**config.mk**
```make
export PLATFORM = ihp-sg13g2
export DESIGN_NAME = jk_excitation_sequencer_flat
export DESIGN_NICKNAME = d
export VERILOG_FILES = /design/src/rtl/jk_excitation_sequencer_if.sv /design/src/rtl/jk_excitation_sequencer.sv /design/src/flat_wrapper.sv
export SDC_FILE = /design/constraint.sdc
export NUM_CORES = 1
export LEC_CHECK = 0
export ABC_AREA = 1
export BUFFER_PORTS_ARGS = -buffer_cell sg13g2_buf_2
export CELL_PAD_IN_SITES_DETAIL_PLACEMENT = 2
export CELL_PAD_IN_SITES_GLOBAL_PLACEMENT = 2
export CORE_ASPECT_RATIO = 1.1
export CORE_MARGIN = 35
export CORE_UTILIZATION = 33
export DETAILED_ROUTE_END_ITERATION = 16
export PLACE_DENSITY = 0.87
export SYNTH_ARGS = -nofsm -noshare
export SYNTH_HDL_FRONTEND = slang
export SYNTH_SLANG_ARGS = --single-unit
```
**constraint.sdc**
```tcl
create_clock -name clk -period 1.4 [get_ports clk]
set_clock_uncertainty 0.15 [all_clocks]
set_input_delay 0.28 -clock clk [delete_from_list [all_inputs] [get_ports clk]]
set_output_delay 0.28 -clock clk [all_outputs]
set_load 0.1 [all_outputs]
```
**src/rtl/jk_excitation_sequencer_if.sv**
```systemverilog
// Word-level request and J/K/Q bank signals of jk_excitation_sequencer.
// The slave modport is the sequencer; the master modport is its controller/bank environment.
interface jk_excitation_sequencer_if #(
    parameter int unsigned WIDTH = 4
);
    logic             in_valid;
    logic             in_ready;
    logic [WIDTH-1:0] in_data;
    logic [WIDTH-1:0] j;
    logic [WIDTH-1:0] k;
    logic [WIDTH-1:0] q_fb;
    logic             done;
    logic             ok;
    logic             err;
    logic             clr_err;
    logic [3:0]       retry_cnt;

    modport master (
        output in_valid, in_data, q_fb, clr_err,
        input  in_ready, j, k, done, ok, err, retry_cnt
    );

    modport slave (
        input  in_valid, in_data, q_fb, clr_err,
        output in_ready, j, k, done, ok, err, retry_cnt
    );
endinterface

```
**src/rtl/jk_excitation_sequencer.sv**
```systemverilog
// Drives a bank of JK flip-flops toward a requested word, verifying Q and retrying on mismatch.
// Define JK_TOGGLE_MODE_EN to drive changing bits with J=K=1 instead of set/reset.
module jk_excitation_sequencer #(
    parameter int unsigned WIDTH     = 4,
    parameter int unsigned MAX_RETRY = 2
) (
    input logic                   clk,
    input logic                   rst,
    jk_excitation_sequencer_if.slave bus
);
    typedef enum logic [1:0] {StIdle, StApply, StCheck} state_t;

    state_t           state_q, state_d;
    logic [WIDTH-1:0] target_q, target_d;
    logic [WIDTH-1:0] j_q, j_d;
    logic [WIDTH-1:0] k_q, k_d;
    logic             done_q, done_d;
    logic             ok_q, ok_d;
    logic             err_q, err_d;
    logic [3:0]       retry_q, retry_d;

    function automatic logic [WIDTH-1:0] excite_j(input logic [WIDTH-1:0] q,
                                                   input logic [WIDTH-1:0] t);
`ifdef JK_TOGGLE_MODE_EN
        return q ^ t;
`else
        return ~q & t;
`endif
    endfunction

    function automatic logic [WIDTH-1:0] excite_k(input logic [WIDTH-1:0] q,
                                                   input logic [WIDTH-1:0] t);
`ifdef JK_TOGGLE_MODE_EN
        return q ^ t;
`else
        return q & ~t;
`endif
    endfunction

    always_comb begin
        state_d  = state_q;
        target_d = target_q;
        j_d      = '0;
        k_d      = '0;
        done_d   = 1'b0;
        ok_d     = ok_q;
        // A set event below overrides this clear on the same edge.
        err_d    = err_q & ~bus.clr_err;
        retry_d  = retry_q;

        unique case (state_q)
            StIdle: begin
                if (bus.in_valid) begin
                    target_d = bus.in_data;
                    j_d      = excite_j(bus.q_fb, bus.in_data);
                    k_d      = excite_k(bus.q_fb, bus.in_data);
                    retry_d  = 4'd0;
                    state_d  = StApply;
                end
            end
            StApply: begin
                state_d = StCheck;
            end
            StCheck: begin
                if (bus.q_fb == target_q) begin
                    done_d  = 1'b1;
                    ok_d    = 1'b1;
                    state_d = StIdle;
                end else if (retry_q < 4'(MAX_RETRY)) begin
                    retry_d = retry_q + 4'd1;
                    j_d     = excite_j(bus.q_fb, target_q);
                    k_d     = excite_k(bus.q_fb, target_q);
                    state_d = StApply;
                end else begin
                    done_d  = 1'b1;
                    ok_d    = 1'b0;
                    err_d   = 1'b1;
                    state_d = StIdle;
                end
            end
            default: begin
                state_d = StIdle;
            end
        endcase
    end

    always_ff @(posedge clk) begin
        if (rst) begin
            state_q  <= StIdle;
            target_q <= '0;
            j_q      <= '0;
            k_q      <= '0;
            done_q   <= 1'b0;
            ok_q     <= 1'b0;
            err_q    <= 1'b0;
            retry_q  <= 4'd0;
        end else begin
            state_q  <= state_d;
            target_q <= target_d;
            j_q      <= j_d;
            k_q      <= k_d;
            done_q   <= done_d;
            ok_q     <= ok_d;
            err_q    <= err_d;
            retry_q  <= retry_d;
        end
    end

    assign bus.in_ready  = (state_q == StIdle) && !rst;
    assign bus.j         = j_q;
    assign bus.k         = k_q;
    assign bus.done      = done_q;
    assign bus.ok        = ok_q;
    assign bus.err       = err_q;
    assign bus.retry_cnt = retry_q;
endmodule
```
**src/flat_wrapper.sv**
```systemverilog
// flat-port wrapper written by rule: the top's interface ports become plain ports
module jk_excitation_sequencer_flat 
#(
    parameter int unsigned WIDTH     = 4,
    parameter int unsigned MAX_RETRY = 2
)
  (clk, rst, bus_in_valid, bus_in_data, bus_q_fb, bus_clr_err, bus_in_ready, bus_j, bus_k, bus_done, bus_ok, bus_err, bus_retry_cnt);
  jk_excitation_sequencer_if #(.WIDTH(WIDTH)) bus_i ();
  input logic clk;
  input logic rst;
  input wire logic [$bits(bus_i.in_valid)-1:0] bus_in_valid;
  input wire logic [$bits(bus_i.in_data)-1:0] bus_in_data;
  input wire logic [$bits(bus_i.q_fb)-1:0] bus_q_fb;
  input wire logic [$bits(bus_i.clr_err)-1:0] bus_clr_err;
  output wire logic [$bits(bus_i.in_ready)-1:0] bus_in_ready;
  output wire logic [$bits(bus_i.j)-1:0] bus_j;
  output wire logic [$bits(bus_i.k)-1:0] bus_k;
  output wire logic [$bits(bus_i.done)-1:0] bus_done;
  output wire logic [$bits(bus_i.ok)-1:0] bus_ok;
  output wire logic [$bits(bus_i.err)-1:0] bus_err;
  output wire logic [$bits(bus_i.retry_cnt)-1:0] bus_retry_cnt;
  assign bus_i.in_valid = bus_in_valid;
  assign bus_i.in_data = bus_in_data;
  assign bus_i.q_fb = bus_q_fb;
  assign bus_i.clr_err = bus_clr_err;
  assign bus_in_ready = bus_i.in_ready;
  assign bus_j = bus_i.j;
  assign bus_k = bus_i.k;
  assign bus_done = bus_i.done;
  assign bus_ok = bus_i.ok;
  assign bus_err = bus_i.err;
  assign bus_retry_cnt = bus_i.retry_cnt;
  jk_excitation_sequencer #(.WIDTH(WIDTH), .MAX_RETRY(MAX_RETRY)) u_core (.clk(clk), .rst(rst), .bus(bus_i));
endmodule
```
Word-level counts from Yosys, hierarchy flattened
Index checks and enable logic that the tools add are counted.
- register bits after elaboration: 21
- input port bits: 12
- output and inout port bits: 16
- logic and storage cells: 58
- add/sub/neg operators: 1
- magnitude comparators: 1
- equality and inequality tests: 7
- multiplexer cells: 23
- bitwise logic cells: 10
- reductions and logical operators: 8
- operators by type and width (cell ; number):
    $mux W4 ; 9
    $pmux W4 S2 ; 3
    $and A4 B4 Y4 ; 4
    $not A4 Y4 ; 3
    $mux W1 ; 8
    $pmux W2 S3 ; 1
    $add A4 B1 Y4 const B ; 1
    $eq A4 B4 Y1 ; 1
    $lt A4 B2 Y1 const B ; 1
    $mux W2 ; 2
    $ne A2 B1 Y1 const B ; 2
    $ne A2 B2 Y1 const B ; 2
    $reduce_and A2 Y1 ; 2
    $reduce_and A4 Y1 ; 1
    $eq A2 B1 Y1 const B ; 1
    $eq A2 B2 Y1 const B ; 1
    $logic_not A2 Y1 ; 1
    $not A1 Y1 ; 2
    $reduce_bool A2 Y1 ; 1
    $reduce_or A2 Y1 ; 1
    $and A1 B1 Y1 ; 1
    $logic_and A1 B1 Y1 ; 1
    $logic_not A1 Y1 ; 1

Depth between registers and ports, before layout
Gate-level depths: netlist (run 1).
- word-level depth: 5
- depth in mapped cells: 7
- mapped depth without buffers: 7

Worst setup path after synthesis (run 1)
Ideal clock, no wire load.
- kind: in2out
- from: input rst
- to: output bus_in_ready
- arrival time: 1161 ps
- required time: 970 ps
- setup slack: -191 ps
- cell stages on the path: 3
- buffers on the path: 0
- cells stage by stage: inv_2 > nand2_1 > nor2_1
- word-level cells in the longest chain between the ends: 2
- ends and longest elaborated chain (what ; line ; text):
    start: declaration ; flat_wrapper.sv:10 ; input logic rst;
    $logic_not A1 Y1 ; jk_excitation_sequencer.sv:109 ; assign bus.in_ready = (state_q == StIdle) && !rst;
    $logic_and A1 B1 Y1 ; jk_excitation_sequencer.sv:109 ;
    end: declaration ; flat_wrapper.sv:15 ; output wire logic [$bits(bus_i.in_ready)-1:0] bus_in_ready;
Every way passes these cells.

Final worst setup path (run 1)
- from: register u_core.state_q[0]
- to: output bus_in_ready
- word-level cells in the longest chain between the ends: 2
- ends and longest elaborated chain (what ; line ; text):
    start: declaration ; jk_excitation_sequencer.sv:13 ; state_t state_q, state_d;
    start signal: assignment ; jk_excitation_sequencer.sv:89 ; state_q <= StIdle;
    start signal: assignment ; jk_excitation_sequencer.sv:98 ; state_q <= state_d;
    $logic_not A2 Y1 ; jk_excitation_sequencer.sv:109 ;
    $logic_and A1 B1 Y1 ; jk_excitation_sequencer.sv:109 ;
Every way passes these cells.

==> summary.txt, run 1 <==
GRT
  • Antenna violations before repair: 0
  • Global route total overflow: 0
  • Via count of the first global-routing pass: approximately 900
  • Maximum number of pins on one net before global-route repair: 9
  • Total global-route track usage: 2.878%
  • Wire length of the first global-routing pass: between 6000 and 7000 um

Setup path
  • WS Path Type: reg2out
  • CP Max Fanout: 4
  • Launch instance of the worst register-to-register path: u_core.bus.retry_cnt[3]$_SDFFE_PP0P_
  • Setup crit end kind: output pin
  • Beginning of the critical path: u_core.state_q[0]$_SDFFE_PP0P_
  • Data arrival time of the critical path: 790 ps
  • Max stage delay cell, worst path: dfrbpq_1
  • Delay of the slowest cell on the worst path: around 170 ps
  • Top Family by Delay on Critical Path: simple AND/OR/NAND/NOR gates
  • Worst path required time: between 900 and 1000 ps
  • Critical Path Source Type: register
  • Worst Path Buf+Inv: 2
  • Setup slack of the most critical reg-to-reg path: between 200 and 250 ps
  • Critical-path cell list: inv_1, nand2_1, nor2_2, buf_16

Cells and area
  • Finished layout cell area: ~0.0023 sq mm
  • Antenna cells: 0
  • Share of cells above drive strength 1: 26.25%
  • Filler cells: between 300 and 400
  • Area of the multi-input gates: between 500 and 600 sq um
  • Synthesis-to-layout area growth: 30.87%
  • Net count, final: about 170
  • Storage cell area: 0.001029 sq mm

STA
  • Share of the clock period used by the worst path: 86.99%
  • Period minus WS final: ~1200 ps
  • Maximum achievable frequency: about 820 MHz
  • Final-report max-slew violation count: 0
  • Number of max-fanout violations in the final report: 0
  • RSZ-0062 raised after global routing: false
  • Accumulated negative setup slack: 0 ps
  • Worst relative slew slack: 90.97%
  • Tightest Pin Transition: around 230 ps
  • Setup violators final: 0
  • Number of hold violations in the final report: 0

Clocking
  • CTS buffer count: 5
  • Clock H-tree levels: 2
  • CTS Buffer Depth: 2
  • Clock tree from TritonCTS: done
  • Post-CTS setup repair buffer count: 0
  • Latest clock arrival within the worst-skew pair: 190 ps
  • Root buffer cell: buf_4
  • CTS-repair resized insts: 0
  • Count of hold-fix buffers inserted at cts: 0
  • Sinks on Clock Net: 21
  • Clock slew at the register clock pins of the worst setup and hold paths: about 40 ps

Floorplan
  • Count of standard-cell rows: 19
  • Horizontal extent of the die: ~140 um
  • Area of the die: 0.02035 sq mm
  • Area of the core region: between 0.004 and 0.005 sq mm
  • Height of the die: between 100 and 150 um
  • TAP cells: 0
  • I/O pin count: 28
  • Initial Utilization: 35.05%

Detailed routing
  • 1st-pass router iterations: 3
  • Amount of wire on Metal3 after detailed routing: between 1000 and 1500 um
  • Post-detailed-route DRC marker count: 0
  • Detail-routed via count per cell: 5.063
  • Overall via count from detail_route: just over 800
  • Initial DRC Count: between 40 and 50
  • Metal2 Routed Length: about 2800 um
  • Count of nets left with antenna violations after detail routing: 0
  • Detail-routed net length per standard cell: 26.64 um
  • WL Metal4: 2 um
  • Final WL: approximately 4300 um

Synthesis
  • Compound-Gate Fraction of Synth Area: 13.12%
  • Proportion of synthesized chip area in sequential cells: about three fifths
  • Synthesis warning total: 1
  • Dominant combinational cell family by area after synthesis: simple AND/OR/NAND/NOR gates
  • Area fraction in and, or, nand and nor cells after synthesis: 15.33%
  • Number of instances in the synthesized netlist: around 100
  • Parity-gate share of the synthesized area counting xor and xnor cells: between 3 and 4%
  • Synthesized area divided by synthesized cell count: 17.06 sq um
  • Total standard cell area after synthesis: between 0.0015 and 0.002 sq mm
  • Post-synthesis sequential element count: 21
  • Number of library cell types mapped by synthesis: 19
  • Fraction of synthesized area in multiplexers: 0%

Placement
  • Gp weighted congestion: 0.4866
  • Number of buffers inserted by port buffering: 27
  • Estimated wirelength of the detail-placed design: 3496 um
  • Placed Instance Area: between 0.002 and 0.0025 sq mm

Min path
  • Hold wc startpoint: bus_q_fb[3]
  • Hold/Removal Path Class: in2reg

Outcome
  • Result of the run: complete, no violations

Pwr
  • Total power per unit cell area: about 560 mW/mm^2
  • Reported leakage power: 0.1728 uW
  • Highest ir drop seen on vdd: ~2900 uV

Job
  • Total of max-cap violations: 0
[where the power goes]
group / switching [uW] / internal, uW
registers: 9.24 / 838
logic: 109 / 48.3
clock network: 142 / 138
total: 260 / 1020
[stage by stage]
step / power (uW) / hold WS [ps] / setup slack [ps] / util [%] / cells
floorplan: 958.5 / 122.7 / 78.91 / - / 122
global placement: 1008 / 131.2 / 218.0 / 44.08 / 152
detailed placement: 1015 / 138.4 / 172.7 / 44.08 / 152
CTS: 1299 / 67.68 / 161.2 / 45.87 / 160
global route: 1328 / 64.17 / 128.9 / 45.87 / 160
finish: 1285 / 76.35 / 182.2 / 45.87 / 160
[cells by family after synthesis]
group | after synthesis
other | 1
buffers and inverters | 23
xor gates and xnor gates | 4
DFF | 21
and+or+nand+nor | 30
AOI/OAI and AO/OA | 23
[cell type report]
class                           instances  area share (%)
Multi-Input combinational cell         57           24.46
Tie cell                               21           6.693
Clock inverter                          3          0.7171
Inverter                               21           5.817
Timing Repair Buffer                   32           13.94
Sequential cell                        21           45.18
Clock buffer                            5           3.187
[worst paths after layout]
check / cells past startpoint / end
min: 2 / u_core.bus.j[3]$_SDFF_PP0_
max: 4 / bus_in_ready
min reg2reg: 2 / u_core.bus.retry_cnt[3]$_SDFFE_PP0P_
max reg2reg: 6 / u_core.bus.k[0]$_SDFF_PP0_
[cells in the mapped netlist (all sizes together)]
master / instances / area (sq um)
dfrbpq: 21 / 1029
inv: 21 / 132.5
nor3: 11 / 99.79
a21oi: 10 / 96.16
nand2: 9 / 76.20
a22oi: 8 / 86.79
o21ai: 5 / 45.36
nor2: 4 / 32.66
xor2: 4 / 58.06
nand3: 3 / 27.22
buf: 2 / 18.14
nand2b: 2 / 18.14
and3: 1 / 12.70
tiehi: 1 / 7.258
[state kept, by name (all words and copies together) (netlist names)]
signal                flops
u_core.bus.done           1
u_core.bus.j              4
u_core.bus.ok             1
u_core.bus.retry_cnt      4
u_core.target_q           4
u_core.state_q            2
u_core.bus.k              4
u_core.bus.err            1
[worst reg2reg max path: cells and delay by family, from the launching register on]
kind	cells	stage delay (ps)
AOI/OAI and AO/OA	1	110
DFF	1	200
buffers and inverters	2	220
and+or+nand+nor	3	350
[per-layer routing]
layer,vias to the layer above,track usage (%),part of all wire (%)
Metal5,-,0,0
Metal4,0,0,0.047
Metal3,2,3.908,35
Metal2,360,8.035,65
Metal1,448,-,-
[placed cells by master, fill, tap and decap left out]
cell type	netlist	layout
a21oi_2	1	1
nor2_2	1	2
nor3_1	11	11
buf_4	0	5
o21ai_1	5	5
buf_2	2	26
inv_1	17	20
nand2b_1	2	2
nand3_1	3	3
and3_1	1	1
inv_2	1	1
a21oi_1	9	9
buf_16	0	1
a22oi_1	8	8
dfrbpq_1	21	21
nor2_1	3	2
buf_1	0	5
inv_4	3	3
tiehi	1	21
nand2_2	3	3
xor2_1	4	4
nand2_1	6	6
(Power assumes the default switching activity.)
==> run 2: changes to the inputs <==
--- a/config.mk
+++ b/config.mk
@@ -13,7 +13,7 @@
 export CORE_MARGIN = 35
 export CORE_UTILIZATION = 33
 export DETAILED_ROUTE_END_ITERATION = 16
-export PLACE_DENSITY = 0.87
+export PLACE_DENSITY_LB_ADDON = 0.12
 export SYNTH_ARGS = -nofsm -noshare
 export SYNTH_HDL_FRONTEND = slang
 export SYNTH_SLANG_ARGS = --single-unit
==> run 2 against run 1 <==
  * Critical path type is now in2out
  * Flip-flop and latch count did not move
  * Global-route usage about the same
  * Cell count fell by 0.63%
  * Critical endpoint unchanged
  * Die area stayed put
==> summary.txt, run 2 (synthesis gave the netlist of run 1 again) <==
STA
  • Accumulated negative setup slack: 0 ps (unchanged)
  • Share of the clock period used by the worst path: 90.02% (+3.0 points)
  • Period minus WS final: 1260 ps (+42.44 ps)
  • RSZ-0062 raised after global routing: false
  • Final-report max-slew violation count: 0 (unchanged)
  • Tightest Pin Transition: 221.3 ps (-5.062 ps)
  • Setup violators final: 0 (unchanged)
  • Maximum achievable frequency: 793.5 MHz (-3.4%)
  • Least setup slack across all paths after layout: 139.7 ps (-42.44 ps)
  • Number of hold violations in the final report: 0 (unchanged)
  • Worst relative slew slack: 91.17% (+0.20 points)
  • Number of max-fanout violations in the final report: 0 (unchanged)

GRT
  • Wire length of the first global-routing pass: 6177 um (-0.69%)
  • Antenna violations before repair: 0 (unchanged)
  • Total global-route track usage: 2.840% (-0.038 points)
  • Via count of the first global-routing pass: 870 (-0.57%)
  • Global route total overflow: 0 (unchanged)
  • Maximum number of pins on one net before global-route repair: 9 (unchanged)

Setup path
  • Critical Path Source Type: input port
  • Worst path required time: 970 ps (about the same)
  • Launch instance of the worst register-to-register path: u_core.bus.retry_cnt[3]$_SDFFE_PP0P_
  • Reg2reg end: u_core.bus.k[2]$_SDFF_PP0_
  • WS Path Type: in2out
  • Setup crit end kind: output pin
  • Setup slack of the most critical reg-to-reg path: 230 ps (about the same)
  • Worst Reg2Reg Path Length in Cells: 6 (unchanged)
  • Beginning of the critical path: rst
  • Data arrival time of the critical path: 830 ps (+40 ps)
  • End point of the critical path: bus_in_ready
  • CP Max Fanout: 8 (+4)

Detailed routing
  • Final WL: 4186 um (-1.8%)
  • Top routing layer used: Metal4
  • Amount of wire on Metal3 after detailed routing: 1765 um (+18%)
  • WL Metal4: 7 um (+250%)
  • Metal2 Routed Length: 2412 um (-13%)
  • 1st-pass router iterations: 4 (+1)
  • Post-detailed-route DRC marker count: 0 (unchanged)
  • Count of nets left with antenna violations after detail routing: 0 (unchanged)
  • Initial DRC Count: 23 (-50%)
  • Overall via count from detail_route: 801 (-1.1%)
  • Detail-routed net length per standard cell: 26.33 um (-1.2%)
  • Detail-routed via count per cell: 5.038 (-0.49%)

Clocking
  • Post-CTS setup repair buffer count: 0 (unchanged)
  • Latest clock arrival within the worst-skew pair: 190 ps (about the same)
  • Clock tree from TritonCTS: done
  • CTS buffer count: 5 (unchanged)
  • Sinks on Clock Net: 21 (unchanged)
  • Root buffer cell: buf_4
  • CTS Buffer Depth: 2 (unchanged)
  • Count of hold-fix buffers inserted at cts: 0 (unchanged)
  • Clock slew at the register clock pins of the worst setup and hold paths: 50 ps (about the same)
  • Clock H-tree levels: 2 (unchanged)
  • CTS-repair resized insts: 0 (unchanged)

Pwr
  • Highest ir drop seen on vdd: 3969 uV (+38%)
  • Clock group share of total power: 22.1% (+0.3 points)
  • Logic pwr share: 12.1% (-0.2 points)
  • Sequential Power Share: 65.8% (-0.2 points)
  • Net switching power: 263.1 uW (+1.2%)
  • Fraction of power spent switching nets: 20.44% (+0.20 points)
  • Reported leakage power: 0.1707 uW (-1.2%)
  • Cell Int Power: 1024 uW (about the same)
  • Total power per unit cell area: 567.1 mW/mm^2 (+0.53%)

Cells and area
  • Net count, final: 170 (-0.58%)
  • Synthesis-to-layout area growth: 30.45%
  • Share of cells above drive strength 1: 26.42% (+0.17 points)
  • Antenna cells: 0 (unchanged)
  • Filler cells: 342 (unchanged)
  • Commonest cells after routing, fill and taps aside: 26 x buf_2, 21 x dfrbpq_1, 21 x tiehi
  • Most frequent standard cell in the layout excluding fill and tap cells: buf_2

Floorplan
  • Height of the die: 146.2 um (unchanged)
  • I/O pin count: 28 (unchanged)
  • Horizontal extent of the die: 139.2 um (unchanged)
  • Area of the die: 0.02035 sq mm (unchanged)
  • TAP cells: 0 (unchanged)
  • Initial Utilization: 35.05% (unchanged)
  • Count of standard-cell rows: 19 (unchanged)
  • Area of the core region: 0.004964 sq mm (unchanged)

Placement
  • Number of buffers inserted by port buffering: 27 (unchanged)
  • Worst Setup Slack post-DPL: 129.3 ps (-43.39 ps)
  • Gp weighted congestion: 0.4999 (+2.7%)
  • Estimated wirelength of the detail-placed design: 3461 um (-0.98%)

Outcome
  • Result of the run: complete, no violations

Min path
  • Hold wc startpoint: bus_q_fb[1]
  • Hold/Removal Path Class: in2reg

Job
  • Total of max-cap violations: 0 (unchanged)
==> run 2: cell types whose count changed in the layout (fill, tap and decap cells not counted) <==
cell,delta
buf_1,-1
==> run 2: worst min-delay path by stage <==
stage / to / slack, ps / cells after the start
after detailed placement: u_core.bus.retry_cnt[2]$_SDFFE_PP0P_ / 130 / 2
final: u_core.bus.j[1]$_SDFF_PP0_ / 80 / 2
after floorplan: u_core.state_q[1]$_SDFFE_PP0P_ / 120 / 2
after global routing: u_core.bus.j[3]$_SDFF_PP0_ / 70 / 2
after CTS: u_core.bus.j[2]$_SDFF_PP0_ / 70 / 2
after global placement: u_core.bus.retry_cnt[3]$_SDFFE_PP0P_ / 130 / 2
==> run 2: routing by layer <==
layer	track usage, %	up-vias
Metal5	0	-
Metal2	7.019	354
Metal1	-	445
Metal3	4.580	2
Metal4	0	0
==> run 2: final cells by class <==
class | count | area (sq um) | area share, %
flip-flops and latches | 21 | 1029 | 45.32
multi-input cells | 57 | 557.0 | 24.54
repair buffers | 31 | 310.3 | 13.67
tie cells | 21 | 152.4 | 6.715
inverters | 21 | 132.5 | 5.835
clock buffers | 5 | 72.58 | 3.197
clock inverters | 3 | 16.33 | 0.7194
==> run 2: power by group through the flow <==
stage	logic, uW	registers (uW)	clock network, uW
2_1_floorplan	70.9	888	0
5_1_grt	171	847	315
3_5_place_dp	156	858	0
6_report	156	847	284
4_1_cts	157	847	292
3_3_place_gp	151	857	0
==> run 2: metrics by stage <==
step	area [sq um]	hold WS (ps)	cells	utilization, %	power (uW)
after floorplan	1889	122.7	122	-	958.5
after global placement	2181	130.6	151	43.93	1008
after detailed placement	2181	134.1	151	43.93	1014
after CTS	2270	70.98	159	45.72	1296
after global routing	2270	66.41	159	45.72	1333
final	2270	75.61	159	45.72	1287
==> run 2: worst max-delay path, stage by stage <==
cell	delay, ps
buf_2	100
inv_2	100
nand2_1	120
nor2_2	110
buf_16	110
